===== src/rtl/serial_router.sv =====
// Serial word entry by two debounced-free push keys, routed by channel field into per-channel shift buffers.
// Latency: word visible on word_o/buf_o one cycle after DELIVER; rd_data/rd_valid one cycle after rd_en.
// Backpressure: none; a full channel drops its oldest entry and counts the loss in drop_cnt.
module serial_router #(
  parameter int CH_BITS = 2,
  parameter int PAY_W   = 2,
  parameter int DEPTH   = 6,
  parameter int ARM_CYC = 3,
  parameter int CNT_W   = 8
) (
  input  logic                                          clk,
  input  logic                                          rst_n,
  input  logic                                          start,
  input  logic                                          key0,
  input  logic                                          key1,
  input  logic                                          rd_en,
  input  logic [CH_BITS-1:0]                            rd_ch,
  output logic [PAY_W-1:0]                              rd_data,
  output logic                                          rd_valid,
  output logic [(2**CH_BITS)*DEPTH*(PAY_W+1)-1:0]       buf_o,
  output logic [CH_BITS+PAY_W-1:0]                      word_o,
  output logic                                          word_stb,
  output logic [CNT_W-1:0]                              drop_cnt,
  output logic [CNT_W-1:0]                              rx_cnt
);

  localparam int NCH = 2**CH_BITS;
  localparam int W   = CH_BITS + PAY_W;
  localparam int CW  = $clog2(DEPTH + 1);
  localparam int AW  = (ARM_CYC > 1) ? $clog2(ARM_CYC) : 1;
  localparam int BW  = $clog2(W + 1);

  typedef enum logic [1:0] {IDLE, ARM, COLLECT, DELIVER} state_t;

  state_t            state, state_nxt;
  logic [1:0]        k0_sync, k1_sync;
  logic              k0_prev, k1_prev;
  logic              k0_s, k1_s;
  logic              press0, press1, press_vld;
  logic [AW-1:0]     arm_cnt;
  logic              arm_done;
  logic [BW-1:0]     bit_cnt;
  logic [W-1:0]      sh;
  logic              deliver, shift_en;
  logic [CH_BITS-1:0] wr_ch;
  logic [PAY_W-1:0]  wr_pay;
  logic              pop_ok;
  logic              drop_inc;

  logic [PAY_W-1:0]  pay     [NCH][DEPTH];
  logic [PAY_W-1:0]  nxt_pay [NCH][DEPTH];
  logic [CW-1:0]     cnt     [NCH];
  logic [CW-1:0]     nxt_cnt [NCH];

  // A third flop per key holds the previous synchronised level for edge detection.
  always_ff @(posedge clk or negedge rst_n) begin
    if (!rst_n) begin
      k0_sync <= 2'b11;
      k1_sync <= 2'b11;
      k0_prev <= 1'b1;
      k1_prev <= 1'b1;
    end else begin
      k0_sync <= {k0_sync[0], key0};
      k1_sync <= {k1_sync[0], key1};
      k0_prev <= k0_sync[1];
      k1_prev <= k1_sync[1];
    end
  end

  assign k0_s      = k0_sync[1];
  assign k1_s      = k1_sync[1];
  assign press0    = k0_prev & ~k0_s & k1_s;
  assign press1    = k1_prev & ~k1_s & k0_s;
  assign press_vld = press0 | press1;
  assign arm_done  = (arm_cnt == AW'(ARM_CYC - 1));

  always_comb begin
    state_nxt = state;
    deliver   = 1'b0;
    shift_en  = 1'b0;
    case (state)
      IDLE: if (start) state_nxt = ARM;
      ARM: begin
        if (!start)        state_nxt = IDLE;
        else if (arm_done) state_nxt = COLLECT;
      end
      COLLECT: begin
        if (!start) begin
          state_nxt = IDLE;
        end else if (press_vld) begin
          shift_en = 1'b1;
          if (bit_cnt == BW'(W - 1)) state_nxt = DELIVER;
        end
      end
      DELIVER: begin
        deliver   = 1'b1;
        state_nxt = start ? ARM : IDLE;
      end
      default: state_nxt = IDLE;
    endcase
  end

  always_ff @(posedge clk or negedge rst_n) begin
    if (!rst_n) begin
      state    <= IDLE;
      arm_cnt  <= '0;
      bit_cnt  <= '0;
      sh       <= '0;
      word_o   <= '0;
      word_stb <= 1'b0;
      rx_cnt   <= '0;
      drop_cnt <= '0;
    end else begin
      state    <= state_nxt;
      arm_cnt  <= (state == ARM) ? arm_cnt + AW'(1) : '0;
      word_stb <= deliver;
      if (state == IDLE || state == ARM) begin
        sh      <= '0;
        bit_cnt <= '0;
      end else if (shift_en) begin
        sh      <= {sh[W-2:0], press1};
        bit_cnt <= bit_cnt + BW'(1);
      end
      if (deliver) word_o <= sh;
      if (deliver && rx_cnt != '1) rx_cnt <= rx_cnt + CNT_W'(1);
      if (drop_inc && drop_cnt != '1) drop_cnt <= drop_cnt + CNT_W'(1);
    end
  end

  assign wr_ch  = sh[W-1:PAY_W];
  assign wr_pay = sh[PAY_W-1:0];
  assign pop_ok = rd_en && (cnt[rd_ch] != '0);

  // Pop is applied before the write so a simultaneous pop frees room in a full channel.
  always_comb begin
    nxt_pay  = pay;
    nxt_cnt  = cnt;
    drop_inc = 1'b0;
    for (int c = 0; c < NCH; c++) begin
      if (pop_ok && rd_ch == CH_BITS'(c)) begin
        for (int e = 0; e < DEPTH - 1; e++) nxt_pay[c][e] = nxt_pay[c][e+1];
        nxt_pay[c][DEPTH-1] = '0;
        nxt_cnt[c] = nxt_cnt[c] - CW'(1);
      end
      if (deliver && wr_ch == CH_BITS'(c)) begin
        if (nxt_cnt[c] == CW'(DEPTH)) begin
          for (int e = 0; e < DEPTH - 1; e++) nxt_pay[c][e] = nxt_pay[c][e+1];
          nxt_pay[c][DEPTH-1] = wr_pay;
          drop_inc = 1'b1;
        end else begin
          for (int e = 0; e < DEPTH; e++) begin
            if (CW'(e) == nxt_cnt[c]) nxt_pay[c][e] = wr_pay;
          end
          nxt_cnt[c] = nxt_cnt[c] + CW'(1);
        end
      end
    end
  end

  always_ff @(posedge clk or negedge rst_n) begin
    if (!rst_n) begin
      for (int c = 0; c < NCH; c++) begin
        cnt[c] <= '0;
        for (int e = 0; e < DEPTH; e++) pay[c][e] <= '0;
      end
      rd_data  <= '0;
      rd_valid <= 1'b0;
    end else begin
      pay      <= nxt_pay;
      cnt      <= nxt_cnt;
      rd_valid <= pop_ok;
      if (pop_ok) rd_data <= pay[rd_ch][0];
    end
  end

  for (genvar c = 0; c < NCH; c++) begin : g_ch
    for (genvar e = 0; e < DEPTH; e++) begin : g_ent
      assign buf_o[(c*DEPTH+e)*(PAY_W+1) +: PAY_W+1] = {pay[c][e], (CW'(e) < cnt[c])};
    end
  end

endmodule


===== config.mk =====
export PLATFORM = asap7
export DESIGN_NAME = serial_router
export DESIGN_NICKNAME = d
export VERILOG_FILES = /design/src/rtl/serial_router.sv
export SDC_FILE = /design/constraint.sdc
export NUM_CORES = 1
export LEC_CHECK = 0
export BUFFER_PORTS_ARGS = -buffer_cell BUFx2_ASAP7_75t_R
export CORE_MARGIN = 1
export CORE_UTILIZATION = 48
export CORNER = WC
export CTS_BUF_LIST = BUFx2_ASAP7_75t_R
export DETAILED_ROUTE_END_ITERATION = 8
export GPL_TIMING_DRIVEN = 0
export PLACE_DENSITY_LB_ADDON = 0.1
export SETUP_SLACK_MARGIN = 50.0
export SLEW_MARGIN = 25
export SYNTH_ARGS = -nofsm -noshare
export SYNTH_HDL_FRONTEND = slang
export SYNTH_SLANG_ARGS = --single-unit

===== constraint.sdc =====
# times in ps, capacitances in fF
create_clock -name clk -period 800 [get_ports clk]
set_input_delay 80 -clock clk [delete_from_list [all_inputs] [get_ports clk]]
set_output_delay 80 -clock clk [all_outputs]
set_load 1 [all_outputs]

After elaboration in Yosys (flattened, before gate mapping)
Index checks and enable logic that the tools add are counted.
- shifts and indexed selects: 0
- bitwise gates (word level): 8
- $add $sub $neg: 12
- multiply operators: 0
- reductions and logical operators: 22
- order comparisons: 25
- muxes and demuxes: 79
- equality and inequality tests: 41
- div/mod/pow operators: 0
- operators by type and width (cell ; number):
    $mux W12 ; 14
    $mux W2 ; 31
    $mux W3 ; 16
    $bmux W12 S2 ; 1
    $eq A2 B3 Y1 const A ; 8
    $eq A3 B3 Y1 const A ; 8
    $lt A1 B3 Y1 const A ; 8
    $lt A2 B3 Y1 const A ; 8
    $lt A3 B3 Y1 const A ; 8
    $add A8 B1 Y8 const B ; 2
    $ne A8 B8 Y1 const B ; 2
    $add A3 B1 Y3 const B ; 5
    $eq A2 B2 Y1 const B ; 7
    $mux W1 ; 13
    $eq A1 B3 Y1 const A ; 4
    $eq A3 B3 Y1 const B ; 4
    $logic_not A3 Y1 ; 4
    $sub A3 B1 Y3 const B ; 4
    $logic_and A1 B1 Y1 ; 11
    $ne A3 B3 Y1 const B ; 3
    $mux W4 ; 2
    $pmux W2 S4 ; 1
    $bmux W3 S2 ; 1
    $eq A2 B1 Y1 const B ; 3
    13 further kinds ; 19
- memory bits (read-only): 0
- memories: 0
- bits in latches: 0
- RAM bits: 0
- register bits: 101
- word-level logic and storage cells: 229
- output and inout bits: 96

Depth between registers and ports, before layout
Gate-level depths: netlist (run 1).
- depth in word-level cells: 18
- mapped depth: 10
- depth with buffers taken out: 8

Least setup slack after synthesis (run 1)
No wires, ideal clock.
- kind: reg2reg
- start: register cnt[10] (netlist name)
- end: register drop_cnt[3]
- arrival time: 540.3 ps
- path buffers: 2
- stages on the path, launching flop included: 11
- path slack: 222.2 ps
- required time: 762.6 ps
- path through: DFFASRHQNx1 AND3x4 INVx3 AND4x1 BUFx6f XNOR2x1 OR4x1 BUFx6f AO21x2 OR4x1 XNOR2x1
- word-level cells in the longest chain between the ends: 17
- elaborated cells on any way between the ends: 27
- classes of those cells: 1 x add/sub; 4 x eq/ne; 15 x mux; 7 x reduce/logical
- ends and longest elaborated chain (element ; line ; text):
    start, declared ; 52 ; logic [CW-1:0] cnt [NCH];
    start signal, assigned ; 170 ; cnt <= nxt_cnt;
    $bmux W3 S2 ; 132 ; assign pop_ok = rd_en && (cnt[rd_ch] != '0);
    $mux W3 (implied by the code) (2 in a row) ; 132 ;
    $reduce_bool A3 Y1 ; 132 ;
    $logic_and A1 B1 Y1 ; 132 ;
    $logic_and A1 B1 Y1 ; 140 ; if (pop_ok && rd_ch == CH_BITS'(c)) begin
    $mux W3 ; 140 ;
    $eq A3 B3 Y1 ; 146 ; if (nxt_cnt[c] == CW'(DEPTH)) begin
    $mux W1 ; 146 ;
    $mux W1 ; 145 ; if (deliver && wr_ch == CH_BITS'(c)) begin
    $mux W1 ; 146 ;
    $mux W1 ; 145 ;
    $mux W1 ; 146 ;
    $mux W1 ; 145 ;
    $mux W1 ; 146 ;
    $mux W1 (*) ; 145 ;
    $logic_and A1 B1 Y1 (*) ; 126 ; if (drop_inc && drop_cnt != '1) drop_cnt <= drop_cnt + CNT_W'(1);
    end signal, assigned ; 126 ;
    end, declared ; 23 ; output logic [CNT_W-1:0] drop_cnt,
Mark *: on every way between the ends. The rest lies on a longest branch, timed or not. The select of a mux whose other input is x is not followed.
A chain may end at the register's enable or synchronous reset.

Worst setup path in the final report (run 1)
- start: register sh[2]
- end: register drop_cnt[3]
- word-level cells in the longest chain between the ends: 10
- elaborated cells on any way between the ends: 16
- classes of those cells: 3 x eq/ne; 7 x mux; 6 x reduce/logical
- ends and longest elaborated chain (element ; line ; text):
    start, declared ; 43 ; logic [W-1:0] sh;
    start signal, assigned ; 121 ; sh <= {sh[W-2:0], press1};
    $logic_not A2 Y1 ; 145 ;
    $logic_and A1 B1 Y1 ; 145 ;
    $mux W1 ; 145 ;
    $mux W1 ; 146 ;
    $mux W1 ; 145 ;
    $mux W1 ; 146 ;
    $mux W1 ; 145 ;
    $mux W1 ; 146 ;
    $mux W1 (*) ; 145 ;
    $logic_and A1 B1 Y1 (*) ; 126 ;
Mark *: on every way between the ends. The rest lies on a longest branch, timed or not.

==> results.md, run 1 <==
- CP Launch Type: flip-flop
- RSZ-0062 raised after global routing: false
- R2R depth: 7
- Hold Path Class: input pin to flip-flop
- Worst path top cell family by delay: simple AND/OR/NAND/NOR gates
- Gr usage total: 9.97%
- Max-Cap Viols: 0
- Net count, final: 1010
- 1st-iter DRT viols: 246
- Adder and majority gate portion of the synthesized area: 0%
- Post-DP HPWL: 1650 µm
- Slowest-stage cell, CP: DFFASRHQNx1
- Comb pwr share: 53.5%
- Top cell by count, worst path: OR4x1
- XOR/XNOR Fraction of Synth Area: 3.80%
- Width of the die: about 16 µm
- Switching pwr: roughly 200 µW
- CTS tree: built
- Clock-pin slew on the worst setup and hold paths: 76 ps
- Outcome: finished, final reports clean
- Largest family of logic cells by synthesized area: simple AND/OR/NAND/NOR gates
- Via/cell ratio: 6.90
- Slew Limit Fails: 0
- Clock Sinks: slightly above 100
- WP depth: 7
- Number of remaining DRC errors: 0
- Htree depth: 3
- Total die area: approximately 270 µm²
- Cell Chain, Critical Path: OR4x1 -> OR2x2 -> OR3x1 -> OA211x2 -> AO21x2 -> OR4x1 -> XNOR2x1
- CP endpoint: drop_cnt[3]
- Synth warnings: 1
- Worst flop-to-flop path startpoint: sh[2]
- Worst Path Arrival: 720 ps
- WP buf/inv: 0
- Crit path capture type: flip-flop
- Compound-cell area share of the yosys netlist: 22.7%
- Pwr/cell area: 4320 nW/µm²
- Initial Util: between 40% and 50%
- Cts bufs inserted: 9
- DR WL/cell: 1.96 µm
- Largest cells by area after synthesis: DFFASRHQNx1 39%, AO21x1 6.3%, AND2x2 5.5%, INVx1 5.5%, OA21x2 4.9%
- Layout cell share with drive strength beyond 1: 35.5%
- Worst-skew pair later-pin latency: between 100 and 150 ps
- Cell Area, Placed: 114 µm²
- CP max FO: 8
- Cell taking the most area after synthesis: DFFASRHQNx1
- First-pass GRT wire length: 3430 µm
- DR pass1 iterations: 4
- Kind of critical path: flip-flop to flip-flop
- Worst clock skew: approximately 16 ps
- Sw Share: 39.7%
- Yosys reg bits: 101
- Largest net degree at the start of global routing: 39
- IO Pins: approximately 100
- Post-CTS Setup Bufs: 0
- Static leakage: 1250 nW
- IO buf count: 102
- Post-synth top flop: DFFASRHQNx1
- Slew at the pin closest to its max-slew limit: 176 ps
- Clk buf depth: 2
- Routed length on M3: 1060 µm
- Synth top area share: between 30% and 40%
- Gpl congestion: 0.575
- Vias in the first global route: 6814
- Area Overhead vs Synth: 18.7%
- Wl on M2: 842 µm
- Clock Power Share: 11.5%
- Synth Cell Area: 98.6 µm²
- Post-synthesis simple-gate area fraction: 25.0%
- Final setup viols: 0
- Max-slew headroom: 45.0%
- Root Driver: BUFx2
- Final hold viol count: 0
- Seq pwr share: 35.0%
- Flop2flop setup slack: 169 ps
- FF-to-FF End: drop_cnt[3]
- Internal power: between 300 and 400 µW
- Max layer used: M5
- M4 routed WL: 217 µm
- Setup_tns: 0 ps
- Asr flop ratio synth: 100%
- Routed WL: 2180 µm
- Syn_area_per_cell: around 0.13 µm²
- Fmax: 1590 MHz
- Fin crit share: between 70% and 80%
- Finished layout cell area: 117 µm²
- GRT Residual Overflow: 0
- WP data required: 889 ps
- CP startpoint: sh[2]
- Slowest stage delay, CP: roughly 150 ps
- Seq/Total Area, Yosys: 38.8%
- Mapped Cells: 777
- Vias: 7662
- Min Tclk post-route: 631 ps
- Yosys cell types: 42
- DIE HEIGHT: 16.3 µm
- ANT nets after route: 0
- Standard-cell rows: 52
- Antenna fix cells: 0
- Core area: 200 µm²
- Max VDD drop: 1.38 mV
[worst register-to-register path: stages, from the launching register on]
cell         delay (ps)
DFFASRHQNx1         149
OR4x1               108
OR2x2                69
OR3x1                68
OA211x2              76
AO21x2               52
OR4x1                69
XNOR2x1              20
[layout make-up]
class | count | area, µm²
fill | 1198 | 83.0
clock inverter | 7 | 1.55
tap | 104 | 3.03
buffer | 51 | 3.91
tie | 101 | 4.42
clock buffer | 9 | 0.656
multi-input combinational | 497 | 50.8
inverter | 127 | 5.61
sequential | 101 | 38.3
timing repair buffer | 114 | 8.88
[metrics by stage]
stage | instances | util (%) | setup slack [ps] | hold WS [ps] | power, mW
global placement | 1083 | 56.7 | 180 | 67.6 | 0.450
detailed placement | 1085 | 57.0 | 175 | 67.7 | 0.451
CTS | 1110 | 58.5 | 168 | 6.61 | 0.508
finish | 1111 | 58.5 | 169 | 11.3 | 0.506
global route | 1111 | 58.5 | 158 | 2.04 | 0.529
floorplan | 877 | - | 222 | 37.2 | 0.383
[sequential cells by signal (all words and copies together), names as in the netlist, 2 cells and up]
| register | flops |
|---|---|
| buf_o | 48 |
| cnt | 12 |
| drop_cnt | 8 |
| rx_cnt | 8 |
| sh | 4 |
| word_o | 4 |
| bit_cnt | 3 |
| arm_cnt | 2 |
| k0_sync | 2 |
| k1_sync | 2 |
| rd_data | 2 |
| state | 2 |
[cells by family after synthesis]
kind of cell / count (synthesis)
buffers and inverters: 178
flip-flops: 101
other: 1
AO/OA/AOI/OAI: 206
AND/OR/NAND/NOR: 268
XOR/XNOR: 23
[Yosys cell counts (13+ instances only)]
cell type    number
AND2x2           62
AND3x1           38
AO21x1           71
AO32x1           16
BUFx2            46
DFFASRHQNx1     101
INVx1           124
NAND2x1          51
NOR2x1           35
OA211x2          20
OA21x2           47
OR2x2            13
OR3x1            32
OR4x1            15
XNOR2x2          16
[worst min path at each step]
stage	start	endpoint	cells after the start	slack (ps)
after global routing	start	state[1]	3	2
final	start	state[1]	3	11
after floorplan	rst_n	k0_prev	0	37
after detailed placement	k1_sync[0]	k1_sync[1]	1	68
after global placement	k1_sync[0]	k1_sync[1]	1	68
after CTS	rst_n	rx_cnt[7]	4	7
[cell usage in the layout (no fill, tap or decap), types with 2 or more instances in the layout]
master and instances:
OR2x2 13, OA22x2 2, OR5x1 4, BUFx16f 2
INVx1 124, AOI22x1 2, AO21x1 71, XOR2x2 3
AO221x1 6, AO32x1 16, OA211x2 20, DFFASRHQNx1 101
AO31x2 2, OA21x2 47, NAND3x1 5, BUFx3 3
CKINVDCx5p33 2, XNOR2x1 4, AND4x1 9, TIEHIx1 101
OAI22x1 5, OR4x1 15, XNOR2x2 16, AND3x1 38
AOI21x1 11, NAND2x1 51, CKINVDCx6p67 2, BUFx2 166
OR3x1 32, INVx2 4, AND2x2 62, NOR3x1 3
OAI21x1 11, NOR2x1 35, BUFx6f 3, AO22x1 6
[per-layer routing]
| layer | vias to the layer above | track usage, % |
|---|---|---|
| M1 | 2937 | - |
| M2 | 4206 | 24.2 |
| M3 | 448 | 19.4 |
| M4 | 71 | 3.02 |
| M5 | 0 | 2.23 |
| M6 | 0 | 0 |
| M7 | - | 0 |
[power groups by stage]
stage | clock (mW) | sequential (mW) | combinational (mW)
4_1_cts | 0.0590 | 0.177 | 0.272
3_5_place_dp | 0 | 0.181 | 0.270
2_1_floorplan | 0 | 0.176 | 0.206
6_report | 0.0580 | 0.177 | 0.271
5_1_grt | 0.0630 | 0.180 | 0.286
3_3_place_gp | 0 | 0.181 | 0.269
[what timing repair did]
item / CTS / global route
endpoints found under the hold margin: 52 / 3
gates resized for setup: 0 / 0
hold buffers: 9 / 1
Note: power is estimated with default switching activity, not from simulation.
==> run 2: changes to the inputs <==
--- a/config.mk
+++ b/config.mk
@@ -5,6 +5,7 @@
 export SDC_FILE = /design/constraint.sdc
 export NUM_CORES = 1
 export LEC_CHECK = 0
+export ABC_AREA = 1
 export BUFFER_PORTS_ARGS = -buffer_cell BUFx2_ASAP7_75t_R
 export CORE_MARGIN = 1
 export CORE_UTILIZATION = 48
==> constraint.sdc (replaced) <==
# times in ps, capacitances in fF
create_clock -name clk -period 570 [get_ports clk]
set_input_delay 57 -clock clk [delete_from_list [all_inputs] [get_ports clk]]
set_output_delay 57 -clock clk [all_outputs]
set_load 1 [all_outputs]
==> run 2 against run 1 <==
Clock skew fell by 2.2 ps. Sequential power rose by 36%. Register-to-register slack got worse by 160 ps. Maximum frequency rose by 12%. Setup slack got worse by 160 ps. Sequential share of layout area fell by 5.0 points. Area after synthesis rose by 7.2%. Combinational power rose by 110%. Die area rose by 6.3%. Count of clock-buffer cells in the layout rose by 2. Clock power rose by 26%. Global-route usage rose by 0.38 points.
==> results.md, run 2 <==
- Outcome: finished, final reports clean
- Pre-CTS setup slack: -88.0 ps (-263 ps)
- Largest cells by area after synthesis: DFFASRHQNx1 36%, NAND2x1 7.9%, AO21x1 6.9%, INVx1 6.5%, NOR2x1 6.0%
- Wl on M2: 893 µm (+6.1%)
- IO buf count: 103 (+0.98%)
- Kind of critical path: flip-flop to flip-flop
- Internal power: 490 µW (+61%)
- Seq/Total Area, Yosys: 36.2% (-2.6 points)
- Hold path depth: 4 (+1)
- Antenna fix cells: 0 (unchanged)
- DR pass1 iterations: 4 (unchanged)
- WP data required: 652 ps (-237 ps)
- Sw Share: 44.2% (+4.4 points)
- CP max FO: 5 (-3)
- Min Tclk post-route: 562 ps (-68.7 ps)
- Worst-skew pair later-pin latency: 110 ps (-4 ps)
- IO Pins: 104 (unchanged)
- Flop2flop setup slack: 8 ps (-161 ps)
- Hold endpoint: k1_sync[0]
- Layout Cells excl Fill: 1292 (+16%)
- Number of remaining DRC errors: 0 (unchanged)
- First-pass GRT wire length: 3800 µm (+11%)
- Clock-pin slew on the worst setup and hold paths: 79 ps (+3 ps)
- Cts bufs inserted: 9 (unchanged)
- Slew at the pin closest to its max-slew limit: 206 ps (+29.7 ps)
- Max VDD drop: 2.18 mV (+59%)
- Min-delay src: key1
- Area Overhead vs Synth: 30.8%
- Mapped Cells: 853 (+9.8%)
- 1st-iter DRT viols: 137 (-44%)
- Worst Path Arrival: 644 ps (-76 ps)
- R2R depth: 14 (+7)
- Most frequent cell after synthesis: INVx1
- Cell taking the most area after synthesis: DFFASRHQNx1
- Core area: 216 µm² (+7.8%)
- Via/cell ratio: 6.48 (-6.0%)
- Cell total after placement: 1167 (+7.6%)
- Htree depth: 3 (unchanged)
- Standard-cell rows: 54 (+3.8%)
- Slowest-stage cell, CP: DFFASRHQNx1
- Worst clock skew: 13.8 ps (-2.16 ps)
- M4 routed WL: 218 µm (+0.46%)
- CTS tree: built
- Gpl congestion: 0.585 (+1.7%)
- Clock Power Share: 8.3% (-3.2 points)
- Routed WL: 2400 µm (+10%)
- CP Launch Type: flip-flop
- Leading cell types in the layout, fill and taps excluded: 187 x BUFx2, 137 x INVx1, 101 x DFFASRHQNx1, 101 x TIEHIx1, 80 x AO21x1
- Clock Sinks: 101 (unchanged)
- Slew Limit Fails: 0 (unchanged)
- Worst setup margin: 8.21 ps (-161 ps)
- Switching pwr: 388 µW (+93%)
- Largest register FFs: 48 (unchanged)
- ANT nets after route: 0 (unchanged)
- Width of the die: 16.8 µm (+3.1%)
- Post-DP HPWL: 1760 µm (+6.4%)
- Max-Cap Viols: 0 (unchanged)
- Pwr/cell area: 6360 nW/µm² (+47%)
- Fin crit share: 98.6% (+20 points)
- Asr flop ratio synth: 100% (unchanged)
- Synth Cell Area: 106 µm² (+7.2%)
- Slowest stage delay, CP: 109 ps (-40 ps)
- Syn_area_per_cell: 0.124 µm² (-2.4%)
- Final hold viol count: 0 (unchanged)
- Worst flop-to-flop path startpoint: cnt[1]
- GRT Residual Overflow: 0 (unchanged)
- Vias in the first global route: 7707 (+13%)
- Routed length on M3: 1220 µm (+16%)
- Hold Path Class: input pin to flip-flop
- Commonest non-fill, non-tap cell in the layout: BUFx2
- DR WL/cell: 1.86 µm (-5.2%)
- Synth warnings: 1 (unchanged)
- Yosys cell types: 32 (-24%)
- Max-slew headroom: 35.8% (-9.3 points)
- Layout cell share with drive strength beyond 1: 36.1% (+0.61 points)
- RSZ-0062 raised after global routing: true
- Net count, final: 1187 (+18%)
- Crit path capture type: flip-flop
- Total die area: 284 µm² (+6.3%)
- Root Driver: BUFx2
- Comb pwr share: 64.3% (+11 points)
- Seq pwr share: 27.3% (-7.7 points)
- Vias: 8373 (+9.3%)
- Post-synth top cells: 158 x INVx1, 101 x DFFASRHQNx1, 96 x NAND2x1
- Gr usage total: 10.4% (+0.38 points)
- Fmax: 1780 MHz (+12%)
- Static leakage: 1600 nW (+28%)
- Clk buf depth: 2 (unchanged)
- Final setup viols: 0 (unchanged)
- Synth top area share: 36.2% (-2.6 points)
- FF-to-FF End: drop_cnt[0]
- Initial Util: 49.0% (-0.27 points)
- DIE HEIGHT: 16.8 µm (+3.1%)
- Cell Chain, Critical Path: BUFx6f -> NAND2x2 -> NOR2x2 -> OAI21x1 -> INVx1 -> AOI21x1 -> BUFx6f -> NAND3x2 -> AOI21x1 -> BUFx6f -> NAND2x2 -> NAND2x2 -> OAI21x1 -> XOR2x2
- Post-synth top flop: DFFASRHQNx1
- Yosys reg bits: 101 (unchanged)
- Largest net degree at the start of global routing: 35 (-10%)
## run 2: changes by cell type in the layout (fill, tap and decap cells not counted), sizes merged, moves of 34 or more
cell	delta
NOR2	+41
BUF	+91
OAI21	+35
NAND2	+50
AND2	-34
INV	+43
## run 2: power by group through the flow
stage	registers (mW)	clock network, mW	logic [mW]
floorplan	0.245	0	0.369
global placement	0.250	0	0.466
detailed placement	0.250	0	0.469
CTS	0.240	0.0752	0.544
global route	0.244	0.0795	0.594
finish	0.240	0.0733	0.566
## run 2: metal layers
| metal | share of wire [%] | up-vias | track usage (%) |
|---|---|---|---|
| M6 | 0 | 0 | 0 |
| M1 | - | 3247 | - |
| M7 | 0 | - | 0 |
| M2 | 37 | 4638 | 23.8 |
| M4 | 9.1 | 69 | 2.37 |
| M5 | 2.6 | 0 | 2.63 |
| M3 | 51 | 419 | 21.6 |
## run 2: area by class of cell
class | count | area, µm²
tap | 108 | 3.15
multi-input combinational | 544 | 59.7
clock buffer | 11 | 0.802
buffer | 39 | 4.65
fill | 1256 | 77.4
sequential | 101 | 38.3
clock inverter | 5 | 0.365
timing repair buffer | 215 | 18.9
inverter | 168 | 7.95
tie | 101 | 4.42
## run 2: repair_timing
action / CTS / global route
setup buffers: 70 / 24
endpoints found under the setup margin: 67 / 64
endpoints found under the hold margin: 106 / 0
hold buffers: 10 / 0
gates resized for setup: 86 / 48
gates cloned: 4 / 1
pin swaps: 43 / 42
## run 2: per-stage QoR
stage | area [µm²] | total power, mW | TNS (ps) | util [%] | hold slack, ps
6_report | 138 | 0.880 | 0 | 64.1 | 14.0
5_1_grt | 138 | 0.917 | -152 | 64.1 | 0.299
4_1_cts | 134 | 0.859 | 0 | 62.3 | 6.33
3_5_place_dp | 123 | 0.719 | -1964 | 56.9 | 57.0
3_3_place_gp | 122 | 0.715 | -1674 | 56.4 | 63.7
2_1_floorplan | 111 | 0.613 | 0 | - | 14.2
## run 2: critical path: cells and delay by family (launching register included)
family	cells	cell delay (ps)
xor+xnor	1	58
flops	1	109
buf+inv	4	130
compound gates	4	112
simple gates	5	119
## run 2: kinds of logic (layout without fill, tap and decap cells)
logic type / after synthesis / count (layout) / share of synthesized area (%)
buf+inv: 207 / 438 / 10.0
simple gates: 300 / 300 / 28.0
xor+xnor: 18 / 18 / 2.73
compound gates: 226 / 226 / 22.9
other cells: 1 / 101 / 0.0414
flops: 101 / 101 / 36.2
## run 2: worst max-delay path by stage
stage             start           to  slack (ps)  cells after the start
6_report         cnt[1]  drop_cnt[0]           8                     14
5_1_grt          cnt[7]    buf_o[71]         -17                     15
4_1_cts          cnt[1]  drop_cnt[0]          10                     14
3_5_place_dp   rd_ch[0]  drop_cnt[0]         -88                     12
3_3_place_gp   rd_ch[0]  drop_cnt[0]         -83                     12
2_1_floorplan    cnt[5]  drop_cnt[0]           8                     11
==> run 3: changes to the inputs <==
--- a/config.mk
+++ b/config.mk
@@ -5,7 +5,6 @@
 export SDC_FILE = /design/constraint.sdc
 export NUM_CORES = 1
 export LEC_CHECK = 0
-export ABC_AREA = 1
 export BUFFER_PORTS_ARGS = -buffer_cell BUFx2_ASAP7_75t_R
 export CORE_MARGIN = 1
 export CORE_UTILIZATION = 48
@@ -14,7 +13,6 @@
 export DETAILED_ROUTE_END_ITERATION = 8
 export GPL_TIMING_DRIVEN = 0
 export PLACE_DENSITY_LB_ADDON = 0.1
-export SETUP_SLACK_MARGIN = 50.0
 export SLEW_MARGIN = 25
 export SYNTH_ARGS = -nofsm -noshare
 export SYNTH_HDL_FRONTEND = slang
==> run 3 against run 2 <==
Clock skew rose by 0.24 ps. Worst hold slack gained 0.67 ps. Design area down 14%. Sequential share of layout area grew 4.5 points. Via count decreased by 4.7%. Global-route usage is 0.12 points lower. Non-clock buffer count is 58 lower. Routed wire length is 5.2% lower. Utilization decreased by 4.6 points.
==> results.md, run 3 (synthesized netlist as in run 1, its figures left out) <==
- Outcome: finished, final reports clean
- Slowest-stage cell, CP: DFFASRHQNx1
- CP endpoint: buf_o[67]
- Pwr/cell area: 6040 nW/µm² (-5.1%)
- Kind of critical path: flip-flop to flip-flop
- IO buf count: 102 (-0.97%)
- Cell Chain, Critical Path: BUFx3 -> AND3x1 -> INVx2 -> AND3x2 -> OA31x2 -> XNOR2x2 -> AND2x2 -> AO33x2 -> AO21x1
- Max-Cap Viols: 0 (unchanged)
- CP max FO: 8 (+3)
- Width of the die: 16.3 µm (-3.0%)
- Gpl congestion: 0.572 (-2.2%)
- Initial Util: 49.3% (+0.27 points)
- DIE HEIGHT: 16.3 µm (-3.0%)
- Finished layout cell area: 119 µm² (-14%)
- Min Tclk post-route: 562 ps (+0.0547 ps)
- WHS: 14.7 ps (+0.666 ps)
- ANT nets after route: 0 (unchanged)
- CP startpoint: cnt[7]
- Core Util, Final: 59.5% (-4.6 points)
- Net count, final: 1043 (-12%)
- Worst path top cell family by delay: compound AO/OA/AOI/OAI gates
- Vias: 7976 (-4.7%)
- Layout cell share with drive strength beyond 1: 37.7% (+1.6 points)
- DR WL/cell: 1.99 µm (+7.1%)
- Antenna fix cells: 0 (unchanged)
- Commonest non-fill, non-tap cell in the layout: BUFx2
- Clock Sinks: 101 (unchanged)
- Max VDD drop: 1.80 mV (-17%)
- Static leakage: 1300 nW (-19%)
- Gr usage total: 10.2% (-0.12 points)
- Vias in the first global route: 7035 (-8.7%)
- GRT Residual Overflow: 0 (unchanged)
- Max-slew headroom: 34.4% (-1.4 points)
- Worst clock skew: 14.0 ps (+0.241 ps)
- CTS tree: built
- FF-to-FF End: buf_o[67]
- Final setup viols: 0 (unchanged)
- Fmax: 1780 MHz (about the same)
- Via/cell ratio: 6.97 (+7.6%)
- Hold Path Class: input pin to asynchronous set/reset pin
- WP data required: 680 ps (+28 ps)
- R2R depth: 9 (-5)
- Slew Limit Fails: 0 (unchanged)
- First-pass GRT wire length: 3520 µm (-7.4%)
- M4 routed WL: 221 µm (+1.4%)
- CP Launch Type: flip-flop
- Slowest stage delay, CP: 103 ps (-6 ps)
- Routed length on M3: 1120 µm (-8.3%)
- Crit path capture type: flip-flop
- Number of remaining DRC errors: 0 (unchanged)
- WP buf/inv: 2 (-2)
- Core area: 200 µm² (-7.2%)
- Worst flop-to-flop path startpoint: cnt[7]
- Worst-skew pair later-pin latency: 112 ps (+2 ps)
- Worst Path Arrival: 672 ps (+28 ps)
- Standard-cell rows: 52 (-3.7%)
- IO Pins: 104 (unchanged)
- Cts bufs inserted: 9 (unchanged)
- Slew at the pin closest to its max-slew limit: 210 ps (+4.55 ps)
- WP depth: 9 (-5)
- Fin crit share: 98.6% (about the same)
- Leading cell types in the layout, fill and taps excluded: 196 x BUFx2, 124 x INVx1, 101 x DFFASRHQNx1, 101 x TIEHIx1, 71 x AO21x1
- Root Driver: BUFx2
- Routed WL: 2280 µm (-5.2%)
- Final hold viol count: 0 (unchanged)
- Wl on M2: 873 µm (-2.2%)
- Largest net degree at the start of global routing: 42 (+20%)
- 1st-iter DRT viols: 211 (+54%)
- Clock-pin slew on the worst setup and hold paths: 84 ps (+5 ps)
- Cell Area, Placed: 114 µm² (-6.9%)
- Post-DP HPWL: 1670 µm (-4.9%)
- Fill cells: 1208 (-3.8%)
- Clk buf depth: 2 (unchanged)
- Setup_tns: 0 ps (unchanged)
- Design Power: 719 µW (-18%)
- Flop2flop setup slack: 8 ps (about the same)
- Total die area: 267 µm² (-5.9%)
- Htree depth: 3 (unchanged)
- Area Overhead vs Synth: 20.7%
- DR pass1 iterations: 4 (unchanged)
- Largest register FFs: 48 (unchanged)
==> run 3: how the worst min path moves through the flow <==
stage | from | end | slack (ps) | depth (start not counted)
final | rst_n | rx_cnt[7] | 15 | 5
after global routing | rst_n | rx_cnt[7] | 3 | 5
after CTS | key1 | k1_sync[0] | 6 | 4
after detailed placement | key1 | k1_sync[0] | 64 | 1
after global placement | key1 | k1_sync[0] | 64 | 1
after floorplan | rst_n | k0_prev | 14 | 0
==> run 3: layout make-up <==
| type | instances | area [µm²] | area share [%] |
|---|---|---|---|
| multi-input combinational | 499 | 51.3 | 43.1 |
| sequential | 101 | 38.3 | 32.2 |
| timing repair buffer | 146 | 11.2 | 9.45 |
| inverter | 127 | 5.63 | 4.73 |
| tie | 101 | 4.42 | 3.71 |
| buffer | 50 | 3.89 | 3.27 |
| tap | 104 | 3.03 | 2.55 |
| clock buffer | 10 | 0.729 | 0.613 |
| clock inverter | 6 | 0.481 | 0.404 |
==> run 3: repair_timing <==
action / CTS / global route
gates resized for setup: 4 / 2
endpoints found under the setup margin: 14 / 12
hold buffers: 12 / 2
setup buffers: 15 / 13
pin swaps: 5 / 8
endpoints found under the hold margin: 105 / 2
cloned: 0 / 2
==> run 3: metrics by stage <==
| step | cells | worst slack, ps |
|---|---|---|
| 2_1_floorplan | 877 | 0.148 |
| 3_3_place_gp | 1083 | -52.4 |
| 3_5_place_dp | 1085 | -52.0 |
| 4_1_cts | 1128 | 0.824 |
| 5_1_grt | 1144 | -0.512 |
| 6_report | 1144 | 8.15 |
==> run 3: tightest hold or removal path, delay by kind of cell <==
kind / cells / cell delay (ps)
buffers and inverters: 5 / 123
==> run 3: power by group <==
group          internal (mW)  switching, mW  total [mW]
Combinational          0.205          0.192       0.398
Clock                 0.0182         0.0572      0.0754
Sequential             0.211         0.0344       0.245
Total                  0.434          0.284       0.719
==> run 3: metal layers <==
| metal | up-vias | global-route usage, % | share of wire [%] |
|---|---|---|---|
| M6 | 0 | 0 | 0 |
| M3 | 482 | 20.7 | 49 |
| M5 | 0 | 2.17 | 2.5 |
| M1 | 3006 | - | - |
| M7 | - | 0 | 0 |
| M2 | 4409 | 24.4 | 38 |
| M4 | 79 | 2.64 | 9.7 |
